**src/rtl/dma_copy_engine_if.sv**
```systemverilog
// Control and memory-port bundle for the block copy / fill DMA engine.
// master is the engine side, slave is the CPU/memory side.
interface dma_copy_engine_if #(
   parameter int CNT_W = 11
);
   logic             start;
   logic             mode;
   logic [31:0]      src_addr;
   logic [31:0]      dst_addr;
   logic [CNT_W-1:0] word_count;
   logic [31:0]      fill_value;
   logic             busy;
   logic             done;
   logic             error;
   logic             MemRead;
   logic             MemWrite;
   logic [31:0]      address;
   logic [31:0]      WriteData;
   logic [31:0]      ReadData;

   modport master (
      input  start, mode, src_addr, dst_addr,
      input  word_count, fill_value, ReadData,
      output busy, done, error,
      output MemRead, MemWrite, address, WriteData
   );

   modport slave (
      output start, mode, src_addr, dst_addr,
      output word_count, fill_value, ReadData,
      input  busy, done, error,
      input  MemRead, MemWrite, address, WriteData
   );
endinterface

```
**src/rtl/dma_copy_engine.sv**
```systemverilog
// Word-granular memcpy/memset DMA master for the data memory port.
// Copy alternates READ/WRITE per word; fill streams WRITE cycles.
module dma_copy_engine #(
   parameter int MEM_WORDS = 1024,
   parameter int CNT_W     = 11
) (
   input  logic clock,
   input  logic reset,
   dma_copy_engine_if.master bus
);
   typedef enum logic [1:0] {
      IDLE,
      READ,
      WRITE,
      FINISH
   } state_t;

   localparam logic [33:0] LIMIT = 34'(4 * MEM_WORDS);

   state_t           state;
   state_t           nextState;
   logic             modeQ;
   logic [31:0]      srcPtr;
   logic [31:0]      dstPtr;
   logic [31:0]      fillQ;
   logic [31:0]      dataBuf;
   logic [CNT_W-1:0] remaining;
   logic             errorQ;

   logic [33:0] span;
   logic [33:0] dstEnd;
   logic [33:0] srcEnd;
   logic        dstOk;
   logic        srcOk;
   logic        startOk;
   logic        zeroCount;
   logic        lastWord;

   // 34-bit sums so an address near 4 GiB cannot wrap past the check
   assign span = 34'(bus.word_count) << 2;
   assign dstEnd = {2'b00, bus.dst_addr} + span;
   assign srcEnd = {2'b00, bus.src_addr} + span;

   assign dstOk = (bus.dst_addr[1:0] == 2'b00)
               && (dstEnd <= LIMIT);
   assign srcOk = bus.mode
               || ((bus.src_addr[1:0] == 2'b00)
               && (srcEnd <= LIMIT));
   assign startOk   = dstOk && srcOk;
   assign zeroCount = (bus.word_count == '0);
   assign lastWord  = (remaining == CNT_W'(1));

   always_ff @(posedge clock or posedge reset) begin
      if (reset) begin
         state <= IDLE;
      end else begin
         state <= nextState;
      end
   end

   always_comb begin
      nextState = state;
      unique case (state)
         IDLE: begin
            if (bus.start && startOk) begin
               if (zeroCount) begin
                  nextState = FINISH;
               end else if (bus.mode) begin
                  nextState = WRITE;
               end else begin
                  nextState = READ;
               end
            end
         end
         READ: nextState = WRITE;
         WRITE: begin
            if (lastWord) begin
               nextState = FINISH;
            end else if (modeQ) begin
               nextState = WRITE;
            end else begin
               nextState = READ;
            end
         end
         FINISH: nextState = IDLE;
         default: nextState = IDLE;
      endcase
   end

   always_ff @(posedge clock or posedge reset) begin
      if (reset) begin
         modeQ     <= 1'b0;
         srcPtr    <= '0;
         dstPtr    <= '0;
         fillQ     <= '0;
         dataBuf   <= '0;
         remaining <= '0;
         errorQ    <= 1'b0;
      end else begin
         errorQ <= (state == IDLE)
                && bus.start
                && !startOk;
         unique case (state)
            IDLE: begin
               if (bus.start) begin
                  modeQ     <= bus.mode;
                  srcPtr    <= bus.src_addr;
                  dstPtr    <= bus.dst_addr;
                  fillQ     <= bus.fill_value;
                  remaining <= bus.word_count;
               end
            end
            READ: begin
               dataBuf <= bus.ReadData;
               srcPtr  <= srcPtr + 32'd4;
            end
            WRITE: begin
               dstPtr    <= dstPtr + 32'd4;
               remaining <= remaining - CNT_W'(1);
            end
            default: begin
            end
         endcase
      end
   end

   always_comb begin
      bus.MemRead   = 1'b0;
      bus.MemWrite  = 1'b0;
      bus.address   = '0;
      bus.WriteData = '0;
      bus.busy      = 1'b0;
      bus.done      = 1'b0;
      bus.error     = errorQ;
      unique case (state)
         READ: begin
            bus.MemRead = 1'b1;
            bus.address = srcPtr;
            bus.busy    = 1'b1;
         end
         WRITE: begin
            bus.MemWrite  = 1'b1;
            bus.address   = dstPtr;
            bus.WriteData = modeQ ? fillQ : dataBuf;
            bus.busy      = 1'b1;
         end
         FINISH: bus.done = 1'b1;
         default: begin
         end
      endcase
   end
endmodule

```
**src/flat_wrapper.sv**
```systemverilog
// flat-port wrapper written by rule: the top's interface ports become plain ports
module dma_copy_engine_flat 
#(
   parameter int MEM_WORDS = 1024,
   parameter int CNT_W     = 11
)
  (clock, reset, bus_start, bus_mode, bus_src_addr, bus_dst_addr, bus_word_count, bus_fill_value, bus_ReadData, bus_busy, bus_done, bus_error, bus_MemRead, bus_MemWrite, bus_address, bus_WriteData);
  dma_copy_engine_if #(.CNT_W(CNT_W)) bus_i ();
  input  logic clock;
  input  logic reset;
  input wire logic [$bits(bus_i.start)-1:0] bus_start;
  input wire logic [$bits(bus_i.mode)-1:0] bus_mode;
  input wire logic [$bits(bus_i.src_addr)-1:0] bus_src_addr;
  input wire logic [$bits(bus_i.dst_addr)-1:0] bus_dst_addr;
  input wire logic [$bits(bus_i.word_count)-1:0] bus_word_count;
  input wire logic [$bits(bus_i.fill_value)-1:0] bus_fill_value;
  input wire logic [$bits(bus_i.ReadData)-1:0] bus_ReadData;
  output wire logic [$bits(bus_i.busy)-1:0] bus_busy;
  output wire logic [$bits(bus_i.done)-1:0] bus_done;
  output wire logic [$bits(bus_i.error)-1:0] bus_error;
  output wire logic [$bits(bus_i.MemRead)-1:0] bus_MemRead;
  output wire logic [$bits(bus_i.MemWrite)-1:0] bus_MemWrite;
  output wire logic [$bits(bus_i.address)-1:0] bus_address;
  output wire logic [$bits(bus_i.WriteData)-1:0] bus_WriteData;
  assign bus_i.start = bus_start;
  assign bus_i.mode = bus_mode;
  assign bus_i.src_addr = bus_src_addr;
  assign bus_i.dst_addr = bus_dst_addr;
  assign bus_i.word_count = bus_word_count;
  assign bus_i.fill_value = bus_fill_value;
  assign bus_i.ReadData = bus_ReadData;
  assign bus_busy = bus_i.busy;
  assign bus_done = bus_i.done;
  assign bus_error = bus_i.error;
  assign bus_MemRead = bus_i.MemRead;
  assign bus_MemWrite = bus_i.MemWrite;
  assign bus_address = bus_i.address;
  assign bus_WriteData = bus_i.WriteData;
  dma_copy_engine #(.MEM_WORDS(MEM_WORDS), .CNT_W(CNT_W)) u_core (.clock(clock), .reset(reset), .bus(bus_i));
endmodule
```
**config.mk**
```make
export PLATFORM = ihp-sg13g2
export DESIGN_NAME = dma_copy_engine_flat
export DESIGN_NICKNAME = d
export VERILOG_FILES = /design/src/rtl/dma_copy_engine_if.sv /design/src/rtl/dma_copy_engine.sv /design/src/flat_wrapper.sv
export SDC_FILE = /design/constraint.sdc
export NUM_CORES = 1
export LEC_CHECK = 0
export BUFFER_PORTS_ARGS = -buffer_cell sg13g2_buf_2
export CAP_MARGIN = 25
export CORE_MARGIN = 24
export CORE_UTILIZATION = 35
export DETAILED_ROUTE_END_ITERATION = 16
export GPL_ROUTABILITY_DRIVEN = 1
export SYNTH_ARGS = -nofsm -noshare
export SYNTH_HDL_FRONTEND = slang
export SYNTH_SLANG_ARGS = --single-unit
```
**constraint.sdc**
```tcl
create_clock -name clock -period 2.6 [get_ports clock]
set_input_delay 0.13 -clock clock [delete_from_list [all_inputs] [get_ports clock]]
set_output_delay 0.13 -clock clock [all_outputs]
set_load 0.02 [all_outputs]
```
Yosys cells after proc, flatten, opt, wreduce, memory -nomap -nowiden
Index checks and enable logic that the tools add are counted.

word-level totals
  register bits after elaboration = 143
  input port bits = 143
  output and inout bits = 69
  logic and storage cells = 58

cells by class
  add/subtract/negate cells = 5
  $lt $le $gt $ge = 2
  equality and inequality tests = 6
  multiplexer cells = 19
  reduce and logical (&&, ||, !) cells = 18

operators by type and width
  cell                                                   count
  one-hot mux 32 bit (2 select lines)                    3
  two-way mux 32 bit                                     4
  <= comparator 34 x 13 -> 1 bit, second input constant  2
  adder 32 x 13 -> 33 bit                                2
  adder 32 x 3 -> 32 bit, second input constant          2
  one-hot mux 11 bit (2 select lines)                    1
  == test 11 x 1 -> 1 bit, second input constant         1
  zero test 11 bit                                       1
  two-way mux 11 bit                                     1
  subtractor 11 x 1 -> 11 bit, second input constant     1
  two-way mux 2 bit                                      5
  one-hot mux 2 bit (4 select lines)                     1
  logical AND 1 bit                                      6
  zero test 2 bit                                        3
  AND reduction 2 bit                                    3
  == test 2 bit, second input constant                   2
  two-way mux 1 bit                                      4
  nonzero test 2 bit                                     2
  == test 2 x 1 -> 1 bit, second input constant          1
  inequality test 2 x 1 -> 1 bit, second input constant  1
  inequality test 2 bit, second input constant           1
  OR reduction 2 bit                                     1
  zero test 1 bit                                        1
  logical OR 1 bit                                       1

Depth between registers and ports, before layout
Gate-level depths: netlist of run 1.

  depth in word-level cells = 8
  mapped depth = 14
  mapped depth without buffers = 10

Worst setup path before layout of run 1
No wires, ideal clock.

  path type = flip-flop to flip-flop
  start point = register u_core.srcPtr[7]
  end point = register u_core.srcPtr[30]
  setup time = 119 ps
  data arrival time = 1734 ps
  data required time = 2481 ps
  slack = 747 ps
  cell stages (with the launch flop) = 12
  path buffers = 1
  period minus slack after synthesis = 1853 ps
  cell sequence = dfrbpq_1 nand4_1 nor3_2 and2_2 nand4_1 nor4_2 and4_1 buf_8 nand3_1 nand3_1 o21ai_1 a21o_1

between the ends
  word-level cells in the longest chain between the ends = 2

ends and longest elaborated chain
  what                                 line                    RTL
  from (decl)                          dma_copy_engine.sv:23   logic [31:0] srcPtr;
  from (signal assigned)               dma_copy_engine.sv:107  srcPtr <= bus.src_addr;
  from (signal assigned)               dma_copy_engine.sv:115  srcPtr <= srcPtr + 32'd4;
  adder 32 x 3 -> 32 bit               dma_copy_engine.sv:115
  one-hot mux 32 bit (2 select lines)  dma_copy_engine.sv:103  unique case (state)

No other way between the ends.
A chain may end at the register's enable or synchronous reset.

Worst setup path after layout of run 1
  start point = register u_core.state[1]
  end point = output port bus_address[10]

between the ends
  word-level cells in the longest chain between the ends = 2
  elaborated cells between the ends (all ways) = 3
  classes of those cells = 2 x eq/ne; 1 x mux

ends and longest elaborated chain
  what                                                            line                    RTL
  from (decl)                                                     dma_copy_engine.sv:20   state_t state;
  from (signal assigned)                                          dma_copy_engine.sv:57   state <= nextState;
  == test 2 bit / == test 2 x 1 -> 1 bit (equally long branches)  dma_copy_engine.sv:135  unique case (state)
  one-hot mux 32 bit (2 select lines) *                           dma_copy_engine.sv:135
  to (decl)                                                       flat_wrapper.sv:23      output wire logic [$bits(bus_i.address)-1:0] bus_address;

Every way passes the cells marked *; elsewhere a longest branch is shown, timed or not.

==> flow_results.xml, run 1 <==
<?xml version="1.0" encoding="UTF-8"?>
<metrics>
  <group name="outcome">
    <metric name="status" unit="">complete, but fails checks</metric>
    <metric name="violations" unit="">fanout limit</metric>
  </group>
  <group name="logic_synthesis">
    <metric name="synth_fp_nets" unit="">1414</metric>
    <metric name="synth-seq-cells" unit="">143</metric>
    <metric name="synth_cell_type_count" unit="">34</metric>
    <metric name="syn_inst" unit="">1271</metric>
    <metric name="postSynthAreaPerCell" unit="um^2">14.16</metric>
    <metric name="ys_seq_area_share" unit="%">38.92</metric>
    <metric name="synth.cell_area" unit="mm^2">0.01800</metric>
    <metric name="synthesis.yosys.warnings" unit="">1</metric>
  </group>
  <group name="critical_path">
    <metric name="worst-endpoint-arrival" unit="ns">2.09</metric>
    <metric name="cpMaxStageDelayCell" unit="">sg13g2_dfrbpq_1</metric>
    <metric name="r2r_start" unit="">u_core.srcPtr[2]</metric>
    <metric name="cp_data_required_time" unit="ns">2.47</metric>
    <metric name="worst-r2r-cell-count" unit="">10</metric>
    <metric name="critical_path.max_stage_delay" unit="ns">0.24</metric>
    <metric name="critical_path.endpoint_type" unit="">output port</metric>
    <metric name="worst_r2r_end" unit="">u_core.srcPtr[31]</metric>
    <metric name="reg2reg_setup_slack" unit="ns">0.39</metric>
    <metric name="path_class" unit="">register to output port</metric>
    <metric name="crit_path_max_fanout" unit="">8</metric>
    <metric name="timing.critical_path.cells" unit="">buf_1 -&gt; inv_1 -&gt; nand2_1 -&gt; inv_1 -&gt; buf_1 -&gt; buf_1 -&gt; a22oi_1 -&gt; inv_1 -&gt; buf_2</metric>
    <metric name="setup.worst_path.start_class" unit="">register</metric>
  </group>
  <group name="hold_path">
    <metric name="timing.hold.worst_path_depth" unit="">3</metric>
    <metric name="hold_class" unit="">input port to register</metric>
    <metric name="min-delay-start" unit="">bus_dst_addr[16]</metric>
    <metric name="holdPathEnd" unit="">u_core.dstPtr[16]</metric>
  </group>
  <group name="finish">
    <metric name="final-seq-area" unit="mm^2">0.007005</metric>
    <metric name="diodes_inserted" unit="">0</metric>
    <metric name="area_occupied_by_multi_input_gates" unit="mm^2">0.009371</metric>
    <metric name="post_layout_util" unit="%">44.88</metric>
    <metric name="drive_above_1_share" unit="%">16.95</metric>
    <metric name="fin_area" unit="mm^2">0.02268</metric>
    <metric name="fillCellCount" unit="">3029</metric>
    <metric name="layout-area-overhead-vs-synth" unit="%">25.96</metric>
    <metric name="finish.net_count" unit="">1752</metric>
  </group>
  <group name="clock_tree">
    <metric name="ctsResizeCount" unit="">0</metric>
    <metric name="cts.reportedPaths.clkPinSlew" unit="ns">0.03</metric>
    <metric name="cts_hold_repair.buffers" unit="">85</metric>
    <metric name="cts_post_setup_buffers_inserted" unit="">0</metric>
    <metric name="cts_max_level" unit="">5</metric>
    <metric name="cts_inserted_buffers" unit="">49</metric>
    <metric name="ctsLongestPathBuffers" unit="">3</metric>
    <metric name="clock_sink_count" unit="">143</metric>
    <metric name="clock_tree.root_cell" unit="">sg13g2_buf_8</metric>
    <metric name="tritoncts_clock_tree" unit="">built</metric>
    <metric name="clk_latency" unit="ns">0.37</metric>
  </group>
  <group name="floorplan">
    <metric name="row_count" unit="">59</metric>
    <metric name="initial_utilization" unit="%">35.63</metric>
    <metric name="num_tap_cells" unit="">0</metric>
    <metric name="io-pin-count" unit="">212</metric>
    <metric name="design.core.area" unit="mm^2">0.05053</metric>
    <metric name="fp.dieH" unit="um">274.8</metric>
    <metric name="die_width" unit="um">274.8</metric>
    <metric name="fp.dieArea" unit="mm^2">0.07551</metric>
  </group>
  <group name="sta">
    <metric name="finalSetupViolations" unit="">0</metric>
    <metric name="number_of_max_slew_violations_in_the_final_report" unit="">0</metric>
    <metric name="finalHoldViolCount" unit="">0</metric>
    <metric name="finalCriticalPeriod" unit="ns">2.218</metric>
    <metric name="slew-limit-headroom" unit="%">76.35</metric>
    <metric name="tightestPinTransition" unit="ns">0.5929</metric>
    <metric name="worst_clock_skew" unit="ns">0.01608</metric>
    <metric name="max_freq" unit="MHz">450.9</metric>
    <metric name="drv_fanout" unit="">1</metric>
    <metric name="post-route-period-util" unit="%">85.30</metric>
    <metric name="finalWorstSetupSlack" unit="ns">0.3823</metric>
    <metric name="grt_setup_unrepaired" unit="">no</metric>
    <metric name="fin_tns_setup" unit="ns">0</metric>
    <metric name="final.hold.worst_slack" unit="ns">0.01685</metric>
  </group>
  <group name="drt">
    <metric name="drt-initial-drc-count" unit="">690</metric>
    <metric name="vias" unit="">10860</metric>
    <metric name="drt-total-wl" unit="um">54460</metric>
    <metric name="wl_cell" unit="um">33.58</metric>
    <metric name="postRouteAntennaNets" unit="">0</metric>
    <metric name="metal4WireLength" unit="um">2267</metric>
    <metric name="drt_drc_violations_left" unit="">0</metric>
    <metric name="vias_per_cell" unit="">6.698</metric>
    <metric name="metal3WireLength" unit="um">25500</metric>
    <metric name="wl_metal2" unit="um">26640</metric>
    <metric name="detailedRoute.firstPassIterationCount" unit="">5</metric>
  </group>
  <group name="placement">
    <metric name="place_worst_setup_slack" unit="ns">0.3154</metric>
    <metric name="placement.io_buffers" unit="">211</metric>
    <metric name="postPlaceCellArea" unit="mm^2">0.01970</metric>
    <metric name="gp_routability_congestion" unit="">0.6045</metric>
    <metric name="detailed_place_hpwl" unit="um">41840</metric>
  </group>
  <group name="global_routing">
    <metric name="number_of_global_route_vias_before_repair" unit="">10620</metric>
    <metric name="grt_usage" unit="%">9.139</metric>
    <metric name="grt_max_degree" unit="">17</metric>
    <metric name="grt-ovfl-total" unit="">0</metric>
    <metric name="grt_pass1_wl" unit="um">79910</metric>
    <metric name="number_of_antenna_violations_at_the_first_check_in_global_routing" unit="">0</metric>
  </group>
  <group name="power_and_ir_drop">
    <metric name="power.switching" unit="W">0.001351</metric>
    <metric name="power.sequential.fraction" unit="%">48.6</metric>
    <metric name="max-vdd-ir-drop" unit="mV">7.298</metric>
    <metric name="static-leakage-power" unit="nW">1892</metric>
    <metric name="clkPwrFrac" unit="%">40.8</metric>
    <metric name="netSwitchingFraction" unit="%">20.34</metric>
    <metric name="pwr_density_cell" unit="mW/mm^2">293.0</metric>
    <metric name="power_report.internal_total" unit="W">0.005290</metric>
    <metric name="p_comb_share" unit="%">10.6</metric>
  </group>
  <group name="run">
    <metric name="drv_cap" unit="">0</metric>
  </group>
</metrics>
-- cell type report --
class | instances | area share (%)
clock inverter | 15 | 0.3601
timing repair buffer | 413 | 18.35
sequential | 143 | 30.89
multi-input combinational | 901 | 41.33
clock buffer | 49 | 6.633
inverter | 101 | 2.432
-- cell families after synthesis --
group                  Yosys count  share of synthesized area (%)
AND/OR/NAND/NOR                453                          22.67
AO/OA/AOI/OAI                  346                          19.58
buffers and inverters          227                          9.032
flip-flops                     143                          38.92
multiplexers                    78                          7.863
XOR/XNOR                        24                          1.935
-- cells in the mapped netlist (all sizes together) --
master | count | area [um^2]
nand2 | 110 | 802.0
or4 | 7 | 101.6
nor4 | 17 | 217.7
mux2 | 78 | 1415
a21oi | 93 | 849.1
or2 | 19 | 172.4
nand4 | 27 | 293.9
a221oi | 24 | 348.4
and4 | 10 | 145.2
or3 | 8 | 101.6
nor2 | 82 | 595.1
xor2 | 10 | 145.2
o21ai | 115 | 1043
and2 | 19 | 174.2
xnor2 | 14 | 203.2
buf | 126 | 1076
a22oi | 89 | 965.5
nand3 | 53 | 480.8
nand3b | 2 | 25.40
a21o | 25 | 317.5
and3 | 10 | 127.0
nor3 | 39 | 390.1
nand2b | 42 | 381.0
dfrbpq | 143 | 7005
inv | 101 | 549.8
nor2b | 8 | 72.58
-- cells in the final DEF, fill, tap and decap left out, types with 42 or more instances in the layout --
cell,n
sg13g2_buf_2,213
sg13g2_dfrbpq_1,143
sg13g2_inv_1,115
sg13g2_o21ai_1,115
sg13g2_buf_1,114
sg13g2_nand2_1,109
sg13g2_a21oi_1,92
sg13g2_a22oi_1,89
sg13g2_dlygate4sd3_1,85
sg13g2_nor2_1,82
sg13g2_mux2_1,78
sg13g2_nand3_1,53
sg13g2_nand2b_1,42
-- worst max-delay path: cells and delay by family (launching register included) --
kind	cells	cell delay, ns
AOI/OAI and AO/OA	1	0.18
buffers and inverters	7	1.10
DFF	1	0.24
and+or+nand+nor	1	0.20
-- per-layer routing --
metal / up-vias / GRT usage, % / part of all wire, %
Metal5: - / 0 / 0.11
Metal4: 4 / 0.3043 / 4.2
Metal3: 359 / 15.09 / 47
Metal2: 5236 / 21.85 / 49
Metal1: 5265 / - / -
-- power by group through the flow --
stage | clock network (W) | logic, W | registers (W)
2_1_floorplan | 0 | 0.000440 | 0.00320
3_3_place_gp | 0 | 0.000591 | 0.00325
3_5_place_dp | 0 | 0.000602 | 0.00325
4_1_cts | 0.00271 | 0.000690 | 0.00323
5_1_grt | 0.00282 | 0.000764 | 0.00325
6_report | 0.00271 | 0.000703 | 0.00323
-- worst max path at each step --
stage / slack [ns] / start / to / depth (start not counted)
2_1_floorplan: 0.75 / u_core.srcPtr[7] / u_core.srcPtr[30] / 11
3_3_place_gp: 0.38 / bus_word_count[3] / u_core.state[1] / 12
3_5_place_dp: 0.32 / bus_word_count[2] / u_core.state[0] / 12
4_1_cts: 0.39 / u_core.state[1] / bus_address[10] / 9
5_1_grt: 0.24 / u_core.state[1] / bus_address[10] / 9
6_report: 0.38 / u_core.state[1] / bus_address[10] / 9
-- through the flow --
step / instances / power [W]
5_1_grt: 1622 / 0.006833
3_3_place_gp: 1473 / 0.003839
6_report: 1622 / 0.006643
4_1_cts: 1622 / 0.006625
2_1_floorplan: 1271 / 0.003638
3_5_place_dp: 1473 / 0.003852
-- state kept, by name, indices dropped and copies added, names as in the netlist --
signal,flops
u_core.dstPtr,32
u_core.fillQ,32
u_core.srcPtr,32
u_core.remaining,11
u_core.dataBuf,32
u_core.state,2
u_core.bus.error,1
u_core.modeQ,1
Note: power is estimated with default switching activity, not from simulation.
==> run 2: changes to the inputs <==
- CORE_UTILIZATION: 35 -> 30
==> run 2 against run 1 <==
Effect of this change:
- the flow still finishes with violations (fanout limit)
- final area increased by 0.15%
- first-iteration DRC count is 12% higher
- clock-buffer cell count stayed put
- sequential share of layout area about the same
- die area increased by 14%
- non-clock buffer count grew 4
- largest power group unchanged
==> flow_results.xml, run 2 (synthesis gave the netlist of run 1 again) <==
<?xml version="1.0" encoding="UTF-8"?>
<metrics>
  <group name="power_and_ir_drop">
    <metric name="power.sequential.fraction" unit="%">48.8</metric>
    <metric name="p_comb_share" unit="%">10.6</metric>
    <metric name="power_report.internal_total" unit="W">0.005292</metric>
    <metric name="pwr_density_cell" unit="mW/mm^2">291.8</metric>
    <metric name="power.switching" unit="W">0.001332</metric>
    <metric name="netSwitchingFraction" unit="%">20.09</metric>
    <metric name="max-vdd-ir-drop" unit="mV">4.252</metric>
    <metric name="clkPwrFrac" unit="%">40.6</metric>
    <metric name="static-leakage-power" unit="nW">2432</metric>
  </group>
  <group name="critical_path">
    <metric name="worst-endpoint-arrival" unit="ns">2.47</metric>
    <metric name="setup.worst_path.start" unit="">u_core.srcPtr[2]</metric>
    <metric name="worst-r2r-cell-count" unit="">10</metric>
    <metric name="path_class" unit="">register to register</metric>
    <metric name="setup.worst_path.start_class" unit="">register</metric>
    <metric name="cp_data_required_time" unit="ns">2.84</metric>
    <metric name="crit_path_max_fanout" unit="">8</metric>
    <metric name="critical_path.endpoint_type" unit="">register</metric>
    <metric name="r2r_start" unit="">u_core.srcPtr[2]</metric>
  </group>
  <group name="sta">
    <metric name="tightestPinTransition" unit="ns">0.5904</metric>
    <metric name="finalCriticalPeriod" unit="ns">2.229</metric>
    <metric name="number_of_max_slew_violations_in_the_final_report" unit="">0</metric>
    <metric name="finalSetupViolations" unit="">0</metric>
    <metric name="slew-limit-headroom" unit="%">76.45</metric>
    <metric name="finalHoldViolCount" unit="">0</metric>
    <metric name="post-route-period-util" unit="%">85.75</metric>
    <metric name="finalWorstSetupSlack" unit="ns">0.3705</metric>
    <metric name="worst_clock_skew" unit="ns">0.01697</metric>
    <metric name="drv_fanout" unit="">1</metric>
    <metric name="max_freq" unit="MHz">448.5</metric>
    <metric name="grt_setup_unrepaired" unit="">no</metric>
    <metric name="fin_tns_setup" unit="ns">0</metric>
  </group>
  <group name="drt">
    <metric name="drt-total-wl" unit="um">55200</metric>
    <metric name="postRouteAntennaNets" unit="">0</metric>
    <metric name="wl_cell" unit="um">33.95</metric>
    <metric name="drt-initial-drc-count" unit="">774</metric>
    <metric name="vias" unit="">10640</metric>
    <metric name="detailedRoute.firstPassIterationCount" unit="">4</metric>
    <metric name="drt_drc_violations_left" unit="">0</metric>
    <metric name="vias_per_cell" unit="">6.542</metric>
  </group>
  <group name="finish">
    <metric name="leading_cell_type_in_the_layout_fill_and_taps_excluded" unit="">sg13g2_buf_2</metric>
    <metric name="layout-area-overhead-vs-synth" unit="%">26.15</metric>
    <metric name="final_cell_mix" unit="">215 x sg13g2_buf_2, 143 x sg13g2_dfrbpq_1, 116 x sg13g2_buf_1</metric>
    <metric name="finish.net_count" unit="">1756</metric>
    <metric name="diodes_inserted" unit="">0</metric>
    <metric name="drive_above_1_share" unit="%">16.97</metric>
  </group>
  <group name="clock_tree">
    <metric name="ctsResizeCount" unit="">0</metric>
    <metric name="clk_latency" unit="ns">0.38</metric>
    <metric name="clock_tree.root_cell" unit="">sg13g2_buf_8</metric>
    <metric name="ctsLongestPathBuffers" unit="">3</metric>
    <metric name="cts_post_setup_buffers_inserted" unit="">0</metric>
    <metric name="tritoncts_clock_tree" unit="">built</metric>
    <metric name="cts.reportedPaths.clkPinSlew" unit="ns">0.03</metric>
    <metric name="clock_sink_count" unit="">143</metric>
    <metric name="cts_max_level" unit="">5</metric>
    <metric name="cts_inserted_buffers" unit="">49</metric>
  </group>
  <group name="placement">
    <metric name="placement.io_buffers" unit="">211</metric>
    <metric name="detailed_place_hpwl" unit="um">42870</metric>
    <metric name="place_worst_setup_slack" unit="ns">0.3523</metric>
    <metric name="gp_routability_congestion" unit="">0.6264</metric>
  </group>
  <group name="floorplan">
    <metric name="fp.dieH" unit="um">293.0</metric>
    <metric name="initial_utilization" unit="%">30.40</metric>
    <metric name="io-pin-count" unit="">212</metric>
    <metric name="num_tap_cells" unit="">0</metric>
    <metric name="die_width" unit="um">293.0</metric>
    <metric name="fp.dieArea" unit="mm^2">0.08583</metric>
    <metric name="design.core.area" unit="mm^2">0.05922</metric>
    <metric name="row_count" unit="">64</metric>
  </group>
  <group name="run">
    <metric name="drv_cap" unit="">0</metric>
  </group>
  <group name="hold_path">
    <metric name="timing.hold.worst_path_depth" unit="">3</metric>
    <metric name="hold_class" unit="">input port to register</metric>
    <metric name="min-delay-start" unit="">bus_dst_addr[18]</metric>
  </group>
  <group name="global_routing">
    <metric name="grt_max_degree" unit="">17</metric>
    <metric name="number_of_antenna_violations_at_the_first_check_in_global_routing" unit="">0</metric>
    <metric name="grt-ovfl-total" unit="">0</metric>
    <metric name="grt_pass1_wl" unit="um">80700</metric>
    <metric name="grt_usage" unit="%">8.255</metric>
    <metric name="number_of_global_route_vias_before_repair" unit="">10710</metric>
  </group>
  <group name="outcome">
    <metric name="violations" unit="">fanout limit</metric>
    <metric name="status" unit="">complete, but fails checks</metric>
  </group>
</metrics>
==> run 2: power by group through the flow <==
stage / clock network, W / registers [W] / logic, W
after global routing: 0.00280 / 0.00325 / 0.000764
after detailed placement: 0 / 0.00325 / 0.000600
after floorplan: 0 / 0.00320 / 0.000440
after CTS: 0.00268 / 0.00323 / 0.000686
after global placement: 0 / 0.00325 / 0.000587
final: 0.00269 / 0.00323 / 0.000699
==> run 2: critical path, stage by stage (launching register included) <==
cell and delay [ns]:
sg13g2_dfrbpq_1 0.27, sg13g2_nand3_1 0.22, sg13g2_nor3_2 0.20, sg13g2_and2_2 0.16, sg13g2_nand4_1 0.27, sg13g2_nor4_2 0.26
sg13g2_and4_1 0.27, sg13g2_nand3_1 0.19, sg13g2_nor3_2 0.12, sg13g2_a21oi_2 0.05, sg13g2_o21ai_1 0.08
==> run 2: path summary, 6_finish.rpt <==
path,end,slack (ns)
setup / recovery,u_core.srcPtr[31],0.37
setup reg to reg,u_core.srcPtr[31],0.37
hold reg to reg,u_core.fillQ[3],0.31
min in group asynchronous,u_core.dstPtr[27],0.17
max in group asynchronous,u_core.dstPtr[2],1.69
hold / removal,u_core.dstPtr[18],0.009
==> run 2: final cells by class <==
cell class	instances	area, um^2
fill	3713	36510
multi-input combinational	901	9371
sequential	143	7005
timing repair buffer	417	4197
clock buffer	49	1504
inverter	101	551.6
clock inverter	15	81.65
==> run 2: what timing repair did <==
action / in CTS / in global routing
setup endpoints to repair: 0 / 0
hold buffers: 85 / 1
endpoints found under the hold margin: 85 / 1
==> run 2: layer usage <==
layer | vias to the layer above | global-route usage (%) | routed length (um)
Metal3 | 325 | 13.99 | 26230
Metal4 | 6 | 0.2109 | 2031
Metal2 | 5040 | 19.32 | 26920
Metal1 | 5267 | - | -
Metal5 | - | 0 | 24
==> run 2: metrics by stage <==
step	hold WS, ns	cell area (um^2)	util (%)	std cells	power, W
floorplan	0.2404	18000	-	1271	0.003638
global placement	0.3056	19720	33.30	1476	0.003836
detailed placement	0.3015	19720	33.30	1476	0.003852
CTS	0.001601	22690	38.32	1625	0.006600
global route	0.007766	22710	38.35	1626	0.006807
finish	0.009010	22710	38.35	1626	0.006626
==> run 3: changes to the inputs <==
- clock period: 2.6 -> 2.7 ns (I/O delays scaled with it)
==> run 3 against run 2 <==
Effect of this change:
- the flow still finishes with violations (fanout limit)
- sequential power is 3% lower
- first-iteration DRC count is 2.3% lower
- non-clock buffer count is 1 higher
- maximum frequency is 1.2% lower
- clock skew is 0.00095 ns lower
- routed wire length is 1.1% higher
- final cell count hardly changed
- die area stayed put
- global-route usage hardly changed
- critical path depth stayed put
- combinational power is 3.3% lower
- final area is 0.11% higher
- largest cell class unchanged
==> flow_results.xml, run 3 (synthesis gave the netlist of run 1 again) <==
<?xml version="1.0" encoding="UTF-8"?>
<metrics>
  <group name="outcome">
    <metric name="status" unit="">complete, but fails checks</metric>
    <metric name="violations" unit="">fanout limit</metric>
  </group>
  <group name="placement">
    <metric name="detailed_place_hpwl" unit="um">42810</metric>
    <metric name="placement.io_buffers" unit="">211</metric>
    <metric name="place_worst_setup_slack" unit="ns">0.3199</metric>
    <metric name="gp_routability_congestion" unit="">0.6333</metric>
  </group>
  <group name="clock_tree">
    <metric name="cts_max_level" unit="">5</metric>
    <metric name="tritoncts_clock_tree" unit="">built</metric>
    <metric name="clock_tree.root_cell" unit="">sg13g2_buf_8</metric>
    <metric name="ctsLongestPathBuffers" unit="">3</metric>
    <metric name="cts.reportedPaths.clkPinSlew" unit="ns">0.03</metric>
    <metric name="cts_post_setup_buffers_inserted" unit="">0</metric>
    <metric name="cts_inserted_buffers" unit="">49</metric>
    <metric name="clock_sink_count" unit="">143</metric>
    <metric name="clk_latency" unit="ns">0.38</metric>
  </group>
  <group name="power_and_ir_drop">
    <metric name="pwr_density_cell" unit="mW/mm^2">281.1</metric>
    <metric name="max-vdd-ir-drop" unit="mV">5.159</metric>
    <metric name="static-leakage-power" unit="nW">2427</metric>
    <metric name="post-layout-total-power" unit="W">0.006391</metric>
  </group>
  <group name="floorplan">
    <metric name="row_count" unit="">64</metric>
    <metric name="io-pin-count" unit="">212</metric>
    <metric name="fp.dieH" unit="um">293.0</metric>
    <metric name="die_width" unit="um">293.0</metric>
    <metric name="fp.dieArea" unit="mm^2">0.08583</metric>
    <metric name="design.core.area" unit="mm^2">0.05922</metric>
    <metric name="num_tap_cells" unit="">0</metric>
    <metric name="initial_utilization" unit="%">30.40</metric>
  </group>
  <group name="drt">
    <metric name="detailedRoute.firstPassIterationCount" unit="">5</metric>
    <metric name="drt-total-wl" unit="um">55830</metric>
    <metric name="vias_per_cell" unit="">6.551</metric>
    <metric name="wl_cell" unit="um">34.32</metric>
    <metric name="vias" unit="">10660</metric>
    <metric name="postRouteAntennaNets" unit="">0</metric>
    <metric name="drt-initial-drc-count" unit="">756</metric>
    <metric name="drt_drc_violations_left" unit="">0</metric>
  </group>
  <group name="sta">
    <metric name="finalWorstSetupSlack" unit="ns">0.4432</metric>
    <metric name="finalCriticalPeriod" unit="ns">2.257</metric>
    <metric name="fin_tns_setup" unit="ns">0</metric>
    <metric name="post-route-period-util" unit="%">83.58</metric>
    <metric name="grt_setup_unrepaired" unit="">no</metric>
    <metric name="drv_fanout" unit="">1</metric>
    <metric name="number_of_max_slew_violations_in_the_final_report" unit="">0</metric>
    <metric name="finalSetupViolations" unit="">0</metric>
    <metric name="slew-limit-headroom" unit="%">77.42</metric>
    <metric name="finalHoldViolCount" unit="">0</metric>
    <metric name="max_freq" unit="MHz">443.1</metric>
    <metric name="worst_clock_skew" unit="ns">0.01602</metric>
    <metric name="tightestPinTransition" unit="ns">0.5660</metric>
  </group>
  <group name="global_routing">
    <metric name="grt_pass1_wl" unit="um">80760</metric>
    <metric name="number_of_global_route_vias_before_repair" unit="">10610</metric>
    <metric name="grt-ovfl-total" unit="">0</metric>
    <metric name="grt_max_degree" unit="">17</metric>
    <metric name="grt_usage" unit="%">8.293</metric>
    <metric name="number_of_antenna_violations_at_the_first_check_in_global_routing" unit="">0</metric>
  </group>
  <group name="finish">
    <metric name="fillCellCount" unit="">3736</metric>
    <metric name="diodes_inserted" unit="">0</metric>
    <metric name="finish.net_count" unit="">1757</metric>
    <metric name="layout-area-overhead-vs-synth" unit="%">26.29</metric>
    <metric name="final_cell_mix" unit="">215 x sg13g2_buf_2, 143 x sg13g2_dfrbpq_1, 115 x sg13g2_inv_1, 115 x sg13g2_o21ai_1, 115 x sg13g2_buf_1</metric>
    <metric name="drive_above_1_share" unit="%">16.96</metric>
    <metric name="leading_cell_type_in_the_layout_fill_and_taps_excluded" unit="">sg13g2_buf_2</metric>
  </group>
  <group name="critical_path">
    <metric name="worst-r2r-cell-count" unit="">10</metric>
    <metric name="worst-endpoint-arrival" unit="ns">2.48</metric>
    <metric name="reg2reg_setup_slack" unit="ns">0.44</metric>
    <metric name="r2r_start" unit="">u_core.srcPtr[7]</metric>
    <metric name="crit_path_max_fanout" unit="">5</metric>
    <metric name="worst_r2r_end" unit="">u_core.srcPtr[31]</metric>
    <metric name="setup.worst_path.start_class" unit="">register</metric>
    <metric name="setup.worst_path.start" unit="">u_core.srcPtr[7]</metric>
    <metric name="path_class" unit="">register to register</metric>
    <metric name="cp_data_required_time" unit="ns">2.92</metric>
    <metric name="critical_path.endpoint_type" unit="">register</metric>
  </group>
  <group name="hold_path">
    <metric name="holdPathEnd" unit="">u_core.dstPtr[18]</metric>
    <metric name="hold_class" unit="">input port to register</metric>
    <metric name="timing.hold.worst_path_depth" unit="">3</metric>
    <metric name="min-delay-start" unit="">bus_dst_addr[18]</metric>
  </group>
  <group name="run">
    <metric name="drv_cap" unit="">0</metric>
  </group>
</metrics>
==> run 3: cell count changes in the layout (fill, tap and decap cells not counted), sizes merged <==
cell and delta:
buf -1, dlygate4sd3 +2
==> run 3: per-layer routing <==
metal / vias up / global-route usage [%] / wire (um)
Metal1: 5254 / - / -
Metal2: 5024 / 19.46 / 26960
Metal4: 12 / 0.1356 / 2127
Metal5: - / 0 / 77
Metal3: 369 / 14.08 / 26670
==> run 3: critical path, stage by stage (launching register included) <==
cell,delay [ns]
sg13g2_dfrbpq_1,0.22
sg13g2_nand4_1,0.27
sg13g2_nor3_2,0.21
sg13g2_and2_2,0.16
sg13g2_nand4_1,0.27
sg13g2_nor4_2,0.27
sg13g2_and4_1,0.27
sg13g2_nand3_1,0.17
sg13g2_nor3_2,0.11
sg13g2_a21oi_2,0.05
sg13g2_o21ai_1,0.10
==> run 3: how the worst max path moves through the flow <==
stage                              to  depth (start not counted)
CTS                    bus_address[1]                          8
detailed placement    u_core.state[1]                         12
floorplan           u_core.srcPtr[30]                         11
finish              u_core.srcPtr[31]                         10
global placement      u_core.state[0]                         12
global route        u_core.srcPtr[28]                          9
==> run 3: repair_timing <==
action	4_1_cts	5_1_grt
endpoints found under the hold margin	88	0
gates resized for setup	0	0
hold buffers	88	0
==> run 3: per-stage QoR <==
stage / util (%) / instances / cell area [um^2] / hold WS [ns]
finish: 38.39 / 1627 / 22740 / 0.02832
global route: 38.39 / 1627 / 22740 / 0.01761
CTS: 38.39 / 1627 / 22740 / 0.002190
detailed placement: 33.29 / 1475 / 19710 / 0.3057
global placement: 33.29 / 1475 / 19710 / 0.3085
floorplan: - / 1271 / 18000 / 0.2454
==> run 3: final cells by class <==
cell class              instances  area, um^2  area share, %
multi-input cells             901        9371          41.22
flip-flops and latches        143        7005          30.81
repair buffers                418        4222          18.57
clock buffers                  49        1504          6.616
inverters                     101       551.6          2.426
clock inverters                15       81.65         0.3591
==> run 3: report_power, final <==
part | switching, W | total [W] | internal (W)
logic | 0.000354 | 0.000676 | 0.000323
registers | 0.000114 | 0.00312 | 0.00300
clock network | 0.000824 | 0.00260 | 0.00177
total | 0.00129 | 0.00639 | 0.00510
